[src/rtl/cell_sweep_driver.sv]
// Sweeps the five inputs of an AO221 cell exhaustively (binary or Gray order),
// samples the cell output and counts output toggles and functional mismatches.
//
// state | meaning
// IDLE  | waiting for start; counters hold last results
// RUN   | driving vectors, sampling qin at the end of each hold window
// FIN   | one-cycle done pulse; start ignored
module cell_sweep_driver #(
    parameter int HOLD_CYCLES = 2,
    parameter int CNT_W       = 16
) (
    input  logic             clk,
    input  logic             rstb,
    input  logic             start,
    input  logic             mode,
    input  logic [7:0]       repeat_cnt,
    output logic [4:0]       vec,
    input  logic             qin,
    output logic             busy,
    output logic             done,
    output logic [CNT_W-1:0] toggle_cnt,
    output logic [CNT_W-1:0] err_cnt
);

    typedef enum logic [1:0] {
        IDLE = 2'd0,
        RUN  = 2'd1,
        FIN  = 2'd2
    } state_t;

    localparam logic [7:0]       HOLD_LOAD = 8'(HOLD_CYCLES - 1);
    localparam logic [CNT_W-1:0] CNT_MAX   = '1;

    state_t     state, state_nxt;
    logic [4:0] idx;
    logic [7:0] sweep;
    logic [7:0] rep_l;
    logic [7:0] hold;
    logic       mode_l;
    logic       prev;
    logic       prev_vld;
    logic       sample;
    logic       last_sample;
    logic       expected;

    assign sample      = (state == RUN) && (hold == 8'd0);
    assign last_sample = sample && (idx == 5'd31) && (sweep == rep_l - 8'd1);
    assign expected    = (vec[0] & vec[1]) | (vec[2] & vec[3]) | vec[4];

    always_comb begin
        state_nxt = state;
        busy      = 1'b0;
        done      = 1'b0;
        vec       = 5'd0;
        case (state)
            IDLE: begin
                if (start) state_nxt = RUN;
            end
            RUN: begin
                busy = 1'b1;
                vec  = mode_l ? (idx ^ (idx >> 1)) : idx;
                if (last_sample) state_nxt = FIN;
            end
            FIN: begin
                done      = 1'b1;
                state_nxt = IDLE;
            end
            default: state_nxt = IDLE;
        endcase
    end

    always_ff @(posedge clk or negedge rstb) begin
        if (!rstb) state <= IDLE;
        else       state <= state_nxt;
    end

    always_ff @(posedge clk or negedge rstb) begin
        if (!rstb) begin
            idx        <= 5'd0;
            sweep      <= 8'd0;
            rep_l      <= 8'd0;
            hold       <= 8'd0;
            mode_l     <= 1'b0;
            prev       <= 1'b0;
            prev_vld   <= 1'b0;
            toggle_cnt <= '0;
            err_cnt    <= '0;
        end else if (state == IDLE && start) begin
            mode_l     <= mode;
            rep_l      <= (repeat_cnt == 8'd0) ? 8'd1 : repeat_cnt;
            idx        <= 5'd0;
            sweep      <= 8'd0;
            hold       <= HOLD_LOAD;
            prev       <= 1'b0;
            prev_vld   <= 1'b0;
            toggle_cnt <= '0;
            err_cnt    <= '0;
        end else if (state == RUN) begin
            if (hold != 8'd0) begin
                hold <= hold - 8'd1;
            end else begin
                // End of the hold window: sample and move to the next vector
                hold <= HOLD_LOAD;
                idx  <= idx + 5'd1;
                if (idx == 5'd31) sweep <= sweep + 8'd1;
                if (qin != expected && err_cnt != CNT_MAX)
                    err_cnt <= err_cnt + 1'b1;
                if (prev_vld && qin != prev && toggle_cnt != CNT_MAX)
                    toggle_cnt <= toggle_cnt + 1'b1;
                prev     <= qin;
                prev_vld <= 1'b1;
            end
        end
    end

endmodule

[config.mk]
export PLATFORM = asap7
export DESIGN_NAME = cell_sweep_driver
export DESIGN_NICKNAME = d
export VERILOG_FILES = /design/src/rtl/cell_sweep_driver.sv
export SDC_FILE = /design/constraint.sdc
export NUM_CORES = 1
export LEC_CHECK = 0
export BUFFER_PORTS_ARGS = -buffer_cell BUFx2_ASAP7_75t_R
export CAP_MARGIN = 15
export CORE_AREA = 1 1 10.7 10.9
export CORNER = BC
export DETAILED_ROUTE_END_ITERATION = 12
export DIE_AREA = 0 0 11.7 11.9
export PLACE_DENSITY = 0.86
export SLEW_MARGIN = 20
export SYNTH_ARGS = -nofsm -noshare
export SYNTH_HDL_FRONTEND = slang
export SYNTH_SLANG_ARGS = --single-unit
[constraint.sdc]
# times in ps, capacitances in fF
create_clock -name clk -period 407 [get_ports clk]
set_input_delay 81.4 -clock clk [delete_from_list [all_inputs] [get_ports clk]]
set_output_delay 81.4 -clock clk [all_outputs]
set_load 5 [all_outputs]
Word-level counts from Yosys, hierarchy flattened
Cells that the tools add are included.

storage, ports and cells
  register bits after elaboration = 66
  bits of input ports = 13
  output and inout port bits = 39
  word-level logic and storage cells = 84

cells by class
  add/subtract/negate cells = 6
  equal/unequal tests = 11
  muxes and demuxes = 32
  bitwise operators = 5
  reductions and logical operators = 20

operators by type and width
  kind                                                                   number
  16-bit two-way mux                                                     8
  8-bit two-way mux                                                      8
  16-bit by 1-bit adder with 16-bit output, second input constant        2
  16-bit inequality test, second input constant                          2
  5-bit two-way mux                                                      5
  8-bit logical NOT                                                      2
  8-bit by 1-bit subtractor with 8-bit output, second input constant     2
  3-bit AND reduction                                                    3
  8-bit by 1-bit adder with 8-bit output, second input constant          1
  8-bit equality test                                                    1
  1-bit two-way mux                                                      8
  2-bit nonzero test                                                     4
  8-bit nonzero test                                                     1
  1-bit logical AND                                                      7
  2-bit inequality test, second input constant                           3
  5-bit by 1-bit adder with 5-bit output, second input constant          1
  5-bit equality test, second input constant                             1
  5-bit by 4-bit XOR with 5-bit output                                   1
  2-bit two-way mux                                                      2
  2-bit one-hot mux with 2 select lines                                  1
  2-bit AND reduction                                                    2
  1-bit bitwise AND                                                      2
  2-bit by 1-bit equality test with 1-bit output, second input constant  1
  2-bit equality test, second input constant                             1
  3 further kinds                                                        5

Longest topological paths before layout
Gate-level depths: netlist of run 1.

  depth after elaboration = 12
  mapped depth = 8
  depth with buffers taken out = 7

Worst setup path after synthesis of run 1
Ideal clock, no wire load.

  path kind = register to output
  start point = reg state[0]
  end point = out vec[2]
  arrival = 164.8 ps
  data required time = 325.6 ps
  path slack = 160.8 ps
  cell stages (with the launch flop) = 6
  buffers on the path = 1
  path through = DFFASRHQNx1 -> INVx1 -> NAND2x1 -> INVx2 -> BUFx2 -> AND3x1

on the way
  cells in the longest elaborated chain, start to end = 2

RTL lines
  element                                         RTL line  text
  start, declared                                 34        state_t state, state_nxt;
  start signal, assigned                          74        else state <= state_nxt;
  2-bit by 1-bit equality test with 1-bit output  55        case (state)
  5-bit two-way mux                               55
  end, declared                                   17        output logic [4:0] vec,

Every way passes these cells.

Worst setup path after layout of run 1
  start point = reg state[0]
  end point = out vec[0]

Same word-level chain as after synthesis.

==> results of run 1 <==
cell type report:
type	instances	area (um^2)
Clock buffer	13	1.41
Clock inverter	3	0.233
Fill cell	481	27.0
Inverter	62	2.73
Multi-Input combinational cell	270	28.6
Sequential cell	66	25.0
Tap cell	72	2.10
Tie cell	66	2.89
Timing Repair Buffer	53	3.95
worst register-to-register path: stages, from the launching register on:
cell         delay (ps)
DFFASRHQNx1          57
AND5x2               33
AND4x2               47
OA211x2              40
NOR2x2               23
OR5x1                41
OA211x2              28
registers in the layout (all words and copies together), names as in the netlist:
name,cells
err_cnt,16
hold,8
idx,5
mode_l,1
prev,1
prev_vld,1
rep_l,8
state,2
sweep,8
toggle_cnt,16
kinds of logic (layout without fill, tap and decap cells):
logic type	count (synthesis)	in the layout	synth area share
flip-flops	66	66	0.433
buffers and inverters	81	131	0.0726
AO/OA/AOI/OAI	93	93	0.178
AND/OR/NAND/NOR	154	154	0.252
XOR/XNOR	23	23	0.0638
other	1	66	0.000756
power breakdown:
part	total [mW]	switching, mW	leakage (nW)	internal, mW
registers	0.299	0.0647	6.97	0.235
clock network	0.173	0.0903	1.24	0.0830
logic	0.311	0.159	24.7	0.152
total	0.784	0.314	32.9	0.470
cell usage after synthesis (8+ instances only):
cell         instances
AND2x2              22
AND3x1              28
AND4x1               8
AO21x1              31
BUFx2               17
DFFASRHQNx1         66
INVx1               61
NAND2x1             10
NOR2x1              24
OA211x2             15
OAI21x1             22
OR3x1               26
OR4x1               18
OR5x1                9
XNOR2x2             17
how the worst max path moves through the flow:
| stage | startpoint | endpoint | slack, ps |
|---|---|---|---|
| 6_report | state[0] | vec[0] | 106 |
| 4_1_cts | state[0] | vec[0] | 107 |
| 5_1_grt | state[0] | vec[0] | 95 |
| 3_3_place_gp | start | sweep[4] | 133 |
| 2_1_floorplan | state[0] | vec[2] | 161 |
| 3_5_place_dp | start | sweep[4] | 129 |
metal layers:
layer	track usage	vias to the layer above	wire (um)
M1	-	1600	-
M6	0	0	0
M5	0.0353	0	38
M4	0.0286	40	132
M2	0.219	2359	373
M7	0	-	0
M3	0.201	302	552
==> metrics.md, run 1 <==
| Metric | Value |
|---|---|
| Die height | `11.9 um` |
| Critical Path RT | `326 ps` |
| Worst path top cell family by delay | `buffers and inverters` |
| Io pins | `52` |
| Power Density | `11700 nW/um^2` |
| R2r setup slk | `133 ps` |
| Syn avg cell area | `0.138 um^2` |
| Seq cells post-synth | `66` |
| Core area | `94.0 um^2` |
| Register area share after synthesis | `0.433` |
| Min-delay src | `hold[7]` |
| H-tree Lvls | `3` |
| Cell Chain, Critical Path | `INVx1, NAND2x1, INVx2, AND2x2, BUFx2` |
| DRC | `0` |
| Async set or reset register ratio after synthesis | `1.00` |
| Worst skew pair latency | `48 ps` |
| Global route total overflow | `0` |
| Rel. slew slack | `0.298` |
| Hold slack | `39.4 ps` |
| Netlist cell types | `35` |
| Setup Skew | `6.79 ps` |
| WL/cell | `1.81 um` |
| Die area | `139 um^2` |
| Worst Hold Class | `reg -> reg` |
| Top post-synthesis cells by area | `DFFASRHQNx1 (43%), XNOR2x2 (4.7%), AO21x1 (4.7%)` |
| Pin count of the biggest net entering global routing | `67` |
| FF-to-FF path depth | `6` |
| Area post-placement | `65.3 um^2` |
| Synthesized area | `57.8 um^2` |
| Max Cap Violations | `0` |
| Clk slew on worst S/H paths | `24 ps` |
| Via count | `4301` |
| Most frequent cells in the layout | `DFFASRHQNx1 (66), TIEHIx1 (66), INVx1 (61)` |
| Max frequency | `3.32 GHz` |
| Postcts setup bufs | `0` |
| Port Buf Inserts | `51` |
| Iteration-0 DRC count of the detailed router | `118` |
| RSZ-0062 raised after global routing | `no` |
| Hold Buf Count CTS | `0` |
| CTS tree | `done` |
| Synth top area share | `0.433` |
| Drt total wl | `1100 um` |
| Die Wd | `11.7 um` |
| CP arrival | `220 ps` |
| Post-route minimum period | `301 ps` |
| Run status | `finished, final reports clean` |
| CP endpoint kind | `output port` |
| Gpl congestion | `0.556` |
| Drt pass-1 iters | `3` |
| CTS Sinks | `66` |
| Startpoint Class | `flip-flop` |
| Dpl ws | `129 ps` |
| Final instance area | `66.9 um^2` |
| Total CTS buffers | `9` |
| CP max stage delay | `51 ps` |
| Row count | `36` |
| Peak VDD IR | `4.67 mV` |
| Routed Antenna Nets | `0` |
| Deepest clock path buffer count | `2` |
| Root buf cell | `BUFx2` |
| First-pass GRT wire length | `1800 um` |
| Total track usage | `0.0987` |
| Yosys top cell by area | `DFFASRHQNx1` |
| Post-cts resize count | `0` |
| Share of cells above drive strength 1 | `0.268` |
| Hpwl dp | `797 um` |
| Starting Density | `0.616` |
| Setup TNS | `0 ps` |
| Cell total after placement | `589` |
| Vias per cell | `7.11` |
| Crit Path Class | `reg -> out` |
| Layout area overhead | `15.7%` |
| Hold Path Sink | `hold[7]` |
| Slew Limit Fails | `0` |
| Leak | `32.9 nW` |
| Reg-to-Reg End | `toggle_cnt[14]` |
| Hold Crit Depth | `1` |
| CP max-delay cell | `DFFASRHQNx1` |
| Worst path depth | `5` |
| Worst Slack Setup Final | `106 ps` |
| Slew at the pin with the worst max-slew slack | `225 ps` |
| Worst R2R Start | `hold[4]` |
| Total Power | `0.784 mW` |
| Synth Flop Type | `DFFASRHQNx1` |
| Post-Route Utilization | `0.712` |
| Yosys warnings | `1` |
| Worst Path Buf+Inv | `3` |
| Net count, final | `541` |
| Crit-path max FO | `15` |
| Post-Synthesis Cells | `418` |
| Final Hold Fails | `0` |
| # diodes | `0` |
| Vias in the first global route | `4014` |
| Final std cells w/o fill | `605` |
| Endpoints failing setup | `0` |
| Final period util | `0.740` |
(Power assumes the default switching activity.)
==> inputs of run 2 (changes only) <==
CORE_AREA = 1 1 11.6 11.8   (was 1 1 10.7 10.9)
DIE_AREA = 0 0 12.6 12.8   (was 0 0 11.7 11.9)
PLACE_DENSITY = 0.77   (was 0.86)
clock period = 248 ps   (was 407 ps; I/O delays follow)
==> run 2 against run 1 <==
Net effect: register-to-register slack worse by 130 ps; power is 68% higher; utilization is 8.8 points lower; sequential share of layout area is 1.2 points lower; combinational power is 84% higher; first-iteration DRC count is 25% lower; critical path depth is 2 higher; clock skew is 2.4 ps lower; critical path type is now reg -> reg; largest power group unchanged; highest routed layer unchanged.
==> metrics.md, run 2 (synthesis results as in run 1) <==
| Metric | Value |
|---|---|
| Crit-path max FO | `16 (was 15)` |
| Core area | `111 um^2 (was 94.0 um^2)` |
| Die Wd | `12.6 um (was 11.7 um)` |
| Iteration-0 DRC count of the detailed router | `88 (was 118)` |
| Biggest regs | `err_cnt: 16 flops, toggle_cnt: 16 flops (unchanged)` |
| Root buf cell | `BUFx2 (unchanged)` |
| Drt total wl | `1100 um (about the same)` |
| Total Power | `1.32 mW (was 0.784 mW)` |
| Max Cap Violations | `0 (unchanged)` |
| Final instance area | `69.2 um^2 (was 66.9 um^2)` |
| Clock network fraction of design power | `0.209 (was 0.221)` |
| Endpoints failing setup | `0 (unchanged)` |
| Crit Path Class | `reg -> reg (was reg -> out)` |
| Vias per cell | `6.75 (was 7.11)` |
| Die area | `161 um^2 (was 139 um^2)` |
| Startpoint Class | `flip-flop (unchanged)` |
| Global route total overflow | `0 (unchanged)` |
| Pin count of the biggest net entering global routing | `48 (was 67)` |
| Sw frac | `0.388 (was 0.401)` |
| Sequential share of power | `0.357 (was 0.382)` |
| Worst Hold Class | `in -> async (was reg -> reg)` |
| DRC | `0 (unchanged)` |
| Post-route minimum period | `242 ps` |
| Footprint of the multi-input gates | `28.6 um^2 (about the same)` |
| Most frequent cells in the layout | `DFFASRHQNx1 (66), TIEHIx1 (66), BUFx2 (61) (was DFFASRHQNx1 (66), TIEHIx1 (66), INVx1 (61))` |
| Layout area overhead | `19.6% (was 15.7%)` |
| Leak | `35.8 nW (was 32.9 nW)` |
| H-tree Lvls | `3 (unchanged)` |
| Deepest clock path buffer count | `2 (unchanged)` |
| Share of cells above drive strength 1 | `0.300 (was 0.268)` |
| Fill count | `604 (was 481)` |
| Comb power frac | `0.434 (was 0.397)` |
| Area post-placement | `67.4 um^2 (was 65.3 um^2)` |
| Via count | `4268 (was 4301)` |
| # diodes | `0 (unchanged)` |
| Final Hold Fails | `0 (unchanged)` |
| Slew at the pin with the worst max-slew slack | `80.6 ps (was 225 ps)` |
| CTS Sinks | `66 (unchanged)` |
| WL/cell | `1.74 um (was 1.81 um)` |
| First-pass GRT wire length | `1790 um (was 1800 um)` |
| Drt pass-1 iters | `3 (unchanged)` |
| Power Density | `19100 nW/um^2 (was 11700 nW/um^2)` |
| Worst Slack Setup Final | `6.44 ps (was 106 ps)` |
| Dpl ws | `9.91 ps (was 129 ps)` |
| Final period util | `0.974` |
| Starting Density | `0.522 (was 0.616)` |
| Setup Skew | `4.41 ps (was 6.79 ps)` |
| Hpwl dp | `807 um (was 797 um)` |
| Routed Antenna Nets | `0 (unchanged)` |
| R2r setup slk | `6 ps (was 133 ps)` |
| Critical Path RT | `290 ps (was 326 ps)` |
| Net switching power | `0.512 mW (was 0.314 mW)` |
| Final std cells w/o fill | `632 (was 605)` |
| Net count, final | `564 (was 541)` |
| Run status | `finished, final reports clean (unchanged)` |
| CTS tree | `done (unchanged)` |
| Clk slew on worst S/H paths | `24 ps (about the same)` |
| Cell total after placement | `615 (was 589)` |
| Total CTS buffers | `9 (unchanged)` |
| Io pins | `52 (unchanged)` |
| Gpl congestion | `0.557 (was 0.556)` |
| Reg-to-Reg End | `err_cnt[10] (was toggle_cnt[14])` |
| Worst R2R Start | `mode_l (was hold[4])` |
| Setup TNS | `0 ps (unchanged)` |
| Die height | `12.8 um (was 11.9 um)` |
| CP endpoint kind | `flip-flop (was output port)` |
| Worst skew pair latency | `46 ps (was 48 ps)` |
| CP arrival | `283 ps (was 220 ps)` |
| Total track usage | `0.0833 (was 0.0987)` |
| Row count | `39 (was 36)` |
| Rel. slew slack | `0.748 (was 0.298)` |
| Register Area | `25.0 um^2 (unchanged)` |
| Slew Limit Fails | `0 (unchanged)` |
| Peak VDD IR | `6.26 mV (was 4.67 mV)` |
| Vias in the first global route | `3963 (was 4014)` |
| Hold Buf Count CTS | `0 (unchanged)` |
| Internal power | `0.808 mW (was 0.470 mW)` |
| FF-to-FF path depth | `7 (was 6)` |
| Max frequency | `4.14 GHz` |
| Port Buf Inserts | `51 (unchanged)` |
run 2: changes by cell type in the layout (fill, tap and decap cells not counted), sizes merged:
cell	change
BUF	+23
INV	-2
run 2: timing repair:
action,4_1_cts,5_1_grt
endpoints found under the hold margin,0,0
gates resized for setup,0,3
setup buffers,1,2
setup endpoints to repair,4,5
run 2: through the flow:
stage / hold WS [ps] / utilization
6_report: 8.01 / 0.624
5_1_grt: 4.12 / 0.624
4_1_cts: 7.17 / 0.622
3_5_place_dp: 39.9 / 0.607
3_3_place_gp: 39.1 / 0.607
2_1_floorplan: 32.7 / -
run 2: layer usage:
metal	vias to the layer above	GRT usage	routed length [um]
M6	0	0	0
M7	-	0	0
M1	1644	-	-
M2	2327	0.193	412
M3	258	0.162	532
M5	0	0.0331	41
M4	39	0.0223	113
run 2: critical path, cell delays in order, from the launching register on:
cell and delay, ps:
DFFASRHQNx1 62, XOR2x2 33, AO221x1 20, OA31x2 22
XNOR2x2 34, BUFx6f 22, OR4x1 28, AND3x1 13
run 2: power by group through the flow:
| stage | combinational (mW) | sequential, mW | clock [mW] |
|---|---|---|---|
| 3_3_place_gp | 0.563 | 0.478 | 0 |
| 3_5_place_dp | 0.570 | 0.481 | 0 |
| 4_1_cts | 0.572 | 0.471 | 0.279 |
| 6_report | 0.573 | 0.472 | 0.275 |
| 2_1_floorplan | 0.473 | 0.466 | 0 |
| 5_1_grt | 0.598 | 0.477 | 0.292 |
run 2: how the worst max path moves through the flow:
| stage | cells after the start | endpoint | slack (ps) | start |
|---|---|---|---|---|
| 2_1_floorplan | 7 | toggle_cnt[14] | 9 | hold[4] |
| 3_3_place_gp | 6 | err_cnt[3] | 10 | err_cnt[2] |
| 3_5_place_dp | 6 | err_cnt[3] | 10 | err_cnt[2] |
| 4_1_cts | 6 | vec[2] | 0.5 | state[0] |
| 5_1_grt | 6 | vec[3] | -0.2 | state[0] |
| 6_report | 7 | err_cnt[10] | 6 | mode_l |
run 2: cell type report:
type                            instances  share of cell area
Inverter                               62              0.0396
Tap cell                               78              0.0329
Tie cell                               66              0.0417
Clock inverter                          1             0.00105
Sequential cell                        66               0.362
Timing Repair Buffer                   76              0.0891
Clock buffer                           13              0.0207
Multi-Input combinational cell        270               0.413
==> inputs of run 3 (changes only) <==
CORE_AREA = 1 1 15.9 8.7   (was 1 1 11.6 11.8)
DIE_AREA = 0 0 16.9 9.7   (was 0 0 12.6 12.8)
==> run 3 against run 2 <==
Net effect: flip-flop and latch count is the same; largest power group unchanged; highest routed layer unchanged; critical path depth is the same; clock power grew 2%; fmax shrank 0.49%; wire length grew 11%; utilization shrank 0.72 points; die area grew 1.6%; combinational power grew 1%; sequential power is essentially flat; cell area is essentially flat; hold slack gained 2.0 ps; non-clock buffer count grew 8.
==> metrics.md, run 3 (synthesis results as in run 1) <==
| Metric | Value |
|---|---|
| Io pins | `52 (unchanged)` |
| Layout area overhead | `19.7% (was 19.6%)` |
| Crit Path Class | `reg -> reg (unchanged)` |
| Die Wd | `16.9 um (was 12.6 um)` |
| Most frequent cells in the layout | `DFFASRHQNx1 (66), TIEHIx1 (66), INVx1 (60) (was DFFASRHQNx1 (66), TIEHIx1 (66), BUFx2 (61))` |
| Worst skew pair latency | `48 ps (was 46 ps)` |
| Setup TNS | `0 ps (unchanged)` |
| Clock network fraction of design power | `0.211 (was 0.209)` |
| Sequential share of power | `0.354 (was 0.357)` |
| Startpoint Class | `flip-flop (unchanged)` |
| Worst R2R Start | `idx[1] (was mode_l)` |
| Peak VDD IR | `5.52 mV (was 6.26 mV)` |
| DRC | `0 (unchanged)` |
| H-tree Lvls | `3 (unchanged)` |
| Deepest clock path buffer count | `2 (unchanged)` |
| End point of the critical path | `err_cnt[6] (was err_cnt[10])` |
| Hpwl dp | `921 um (was 807 um)` |
| Slew Limit Fails | `0 (unchanged)` |
| Gpl congestion | `0.586 (was 0.557)` |
| Net switching power | `0.541 mW (was 0.512 mW)` |
| Slew at the pin with the worst max-slew slack | `82.5 ps (was 80.6 ps)` |
| Global route total overflow | `0 (unchanged)` |
| Iteration-0 DRC count of the detailed router | `102 (was 88)` |
| Dpl ws | `7.11 ps (was 9.91 ps)` |
| Via count | `4535 (was 4268)` |
| Run status | `finished, final reports clean (unchanged)` |
| Final Hold Fails | `0 (unchanged)` |
| Final period util | `0.979 (was 0.974)` |
| CTS tree | `done (unchanged)` |
| Worst Hold Class | `in -> async (unchanged)` |
| R2r setup slk | `5 ps (was 6 ps)` |
| Post-route minimum period | `243 ps (was 242 ps)` |
| Endpoints failing setup | `0 (unchanged)` |
| Hold Buf Count CTS | `0 (unchanged)` |
| Reg-to-Reg End | `err_cnt[6] (was err_cnt[10])` |
| Net count, final | `572 (was 564)` |
| Total CTS buffers | `9 (unchanged)` |
| Sw frac | `0.406 (was 0.388)` |
| Clk slew on worst S/H paths | `18 ps (was 24 ps)` |
| Register Area | `25.0 um^2 (unchanged)` |
| FF-to-FF path depth | `7 (unchanged)` |
| Routed Antenna Nets | `0 (unchanged)` |
| Die area | `164 um^2 (was 161 um^2)` |
| Max Cap Violations | `0 (unchanged)` |
| Power Density | `19200 nW/um^2 (was 19100 nW/um^2)` |
| CP arrival | `277 ps (was 283 ps)` |
| Total track usage | `0.0912 (was 0.0833)` |
| Worst Slack Setup Final | `5.25 ps (was 6.44 ps)` |
| Rel. slew slack | `0.742 (was 0.748)` |
| Port Buf Inserts | `51 (unchanged)` |
| Vias in the first global route | `3875 (was 3963)` |
| CP endpoint kind | `flip-flop (unchanged)` |
| Footprint of the multi-input gates | `28.6 um^2 (unchanged)` |
| # diodes | `0 (unchanged)` |
| Leak | `36.7 nW (was 35.8 nW)` |
| Fill count | `615 (was 604)` |
| Biggest regs | `err_cnt: 16 flops, toggle_cnt: 16 flops (unchanged)` |
| WL M3 | `518 um (was 532 um)` |
| Total Power | `1.33 mW (was 1.32 mW)` |
| Area post-placement | `67.1 um^2 (was 67.4 um^2)` |
| Internal power | `0.792 mW (was 0.808 mW)` |
| CP Launch Point | `idx[1] (was mode_l)` |
| Pin count of the biggest net entering global routing | `38 (was 48)` |
| First-pass GRT wire length | `1930 um (was 1790 um)` |
| WL/cell | `1.96 um (was 1.74 um)` |
| Vias per cell | `7.31 (was 6.75)` |
| Post-Route Utilization | `0.617 (was 0.624)` |
| Root buf cell | `BUFx4 (was BUFx2)` |
| Wire length on M2 | `486 um (was 412 um)` |
| Drt total wl | `1220 um (was 1100 um)` |
| Final instance area | `69.2 um^2 (about the same)` |
| Starting Density | `0.515 (was 0.522)` |
| Comb power frac | `0.436 (was 0.434)` |
| Crit-path max FO | `13 (was 16)` |
| Critical Path RT | `282 ps (was 290 ps)` |
| Share of cells above drive strength 1 | `0.312 (was 0.300)` |
| Setup Skew | `2.89 ps (was 4.41 ps)` |
| Drt pass-1 iters | `4 (was 3)` |
| Max frequency | `4.12 GHz (was 4.14 GHz)` |
| CTS Sinks | `66 (unchanged)` |
| Row count | `28 (was 39)` |
| Core area | `112 um^2 (was 111 um^2)` |
| Die height | `9.70 um (was 12.8 um)` |
| M4 wire len | `192 um (was 113 um)` |
[run 3: cell types whose count changed in the layout (fill, tap and decap cells not counted), sizes merged]
cell / previous run / this run
INV: 63 / 68
BUF: 89 / 94
[run 3: final cells by class]
type,count,share of cell area
clock buffer,10,0.0158
clock inverter,6,0.00716
inverter,62,0.0396
multi-input combinational,270,0.413
sequential,66,0.361
tap,56,0.0236
tie,66,0.0417
timing repair buffer,84,0.0979
[run 3: per-stage QoR]
| stage | hold WS, ps | cells |
|---|---|---|
| 2_1_floorplan | 32.7 | 483 |
| 3_3_place_gp | 39.4 | 599 |
| 3_5_place_dp | 39.7 | 599 |
| 4_1_cts | 10.8 | 616 |
| 5_1_grt | 8.92 | 620 |
| 6_report | 9.97 | 620 |
[run 3: metal layers]
layer  vias up  GRT usage  share of wire
M7           -          0              0
M6           0          0              0
M5           0     0.0180          0.016
M4          28     0.0382           0.16
M3         390      0.149           0.43
M2        2455      0.248           0.40
M1        1662          -              -
[run 3: power groups by stage]
stage               combinational (mW)  sequential (mW)  clock [mW]
floorplan                        0.473            0.466           0
finish                           0.581            0.472       0.281
global route                     0.601            0.476       0.297
CTS                              0.575            0.471       0.284
detailed placement               0.573            0.479           0
global placement                 0.565            0.478           0
[run 3: how the worst min path moves through the flow]
stage	from	to	slack, ps
floorplan	rstb	err_cnt[0]	33
global placement	prev_vld	prev_vld	39
detailed placement	prev_vld	prev_vld	40
CTS	rstb	hold[4]	11
global route	rstb	hold[4]	9
finish	rstb	hold[4]	10
[run 3: timing repair]
item,4_1_cts,5_1_grt
gates resized for setup,1,3
endpoints found under the setup margin,4,7
pin swaps,0,1
setup buffers,1,4
[run 3: critical path, cell delays in order (launching register included)]
cell         delay [ps]
DFFASRHQNx1          63
NOR2x1               25
AND2x2               20
OA31x2               22
XNOR2x2              39
BUFx3                26
OAI21x1              10
OA211x2              20
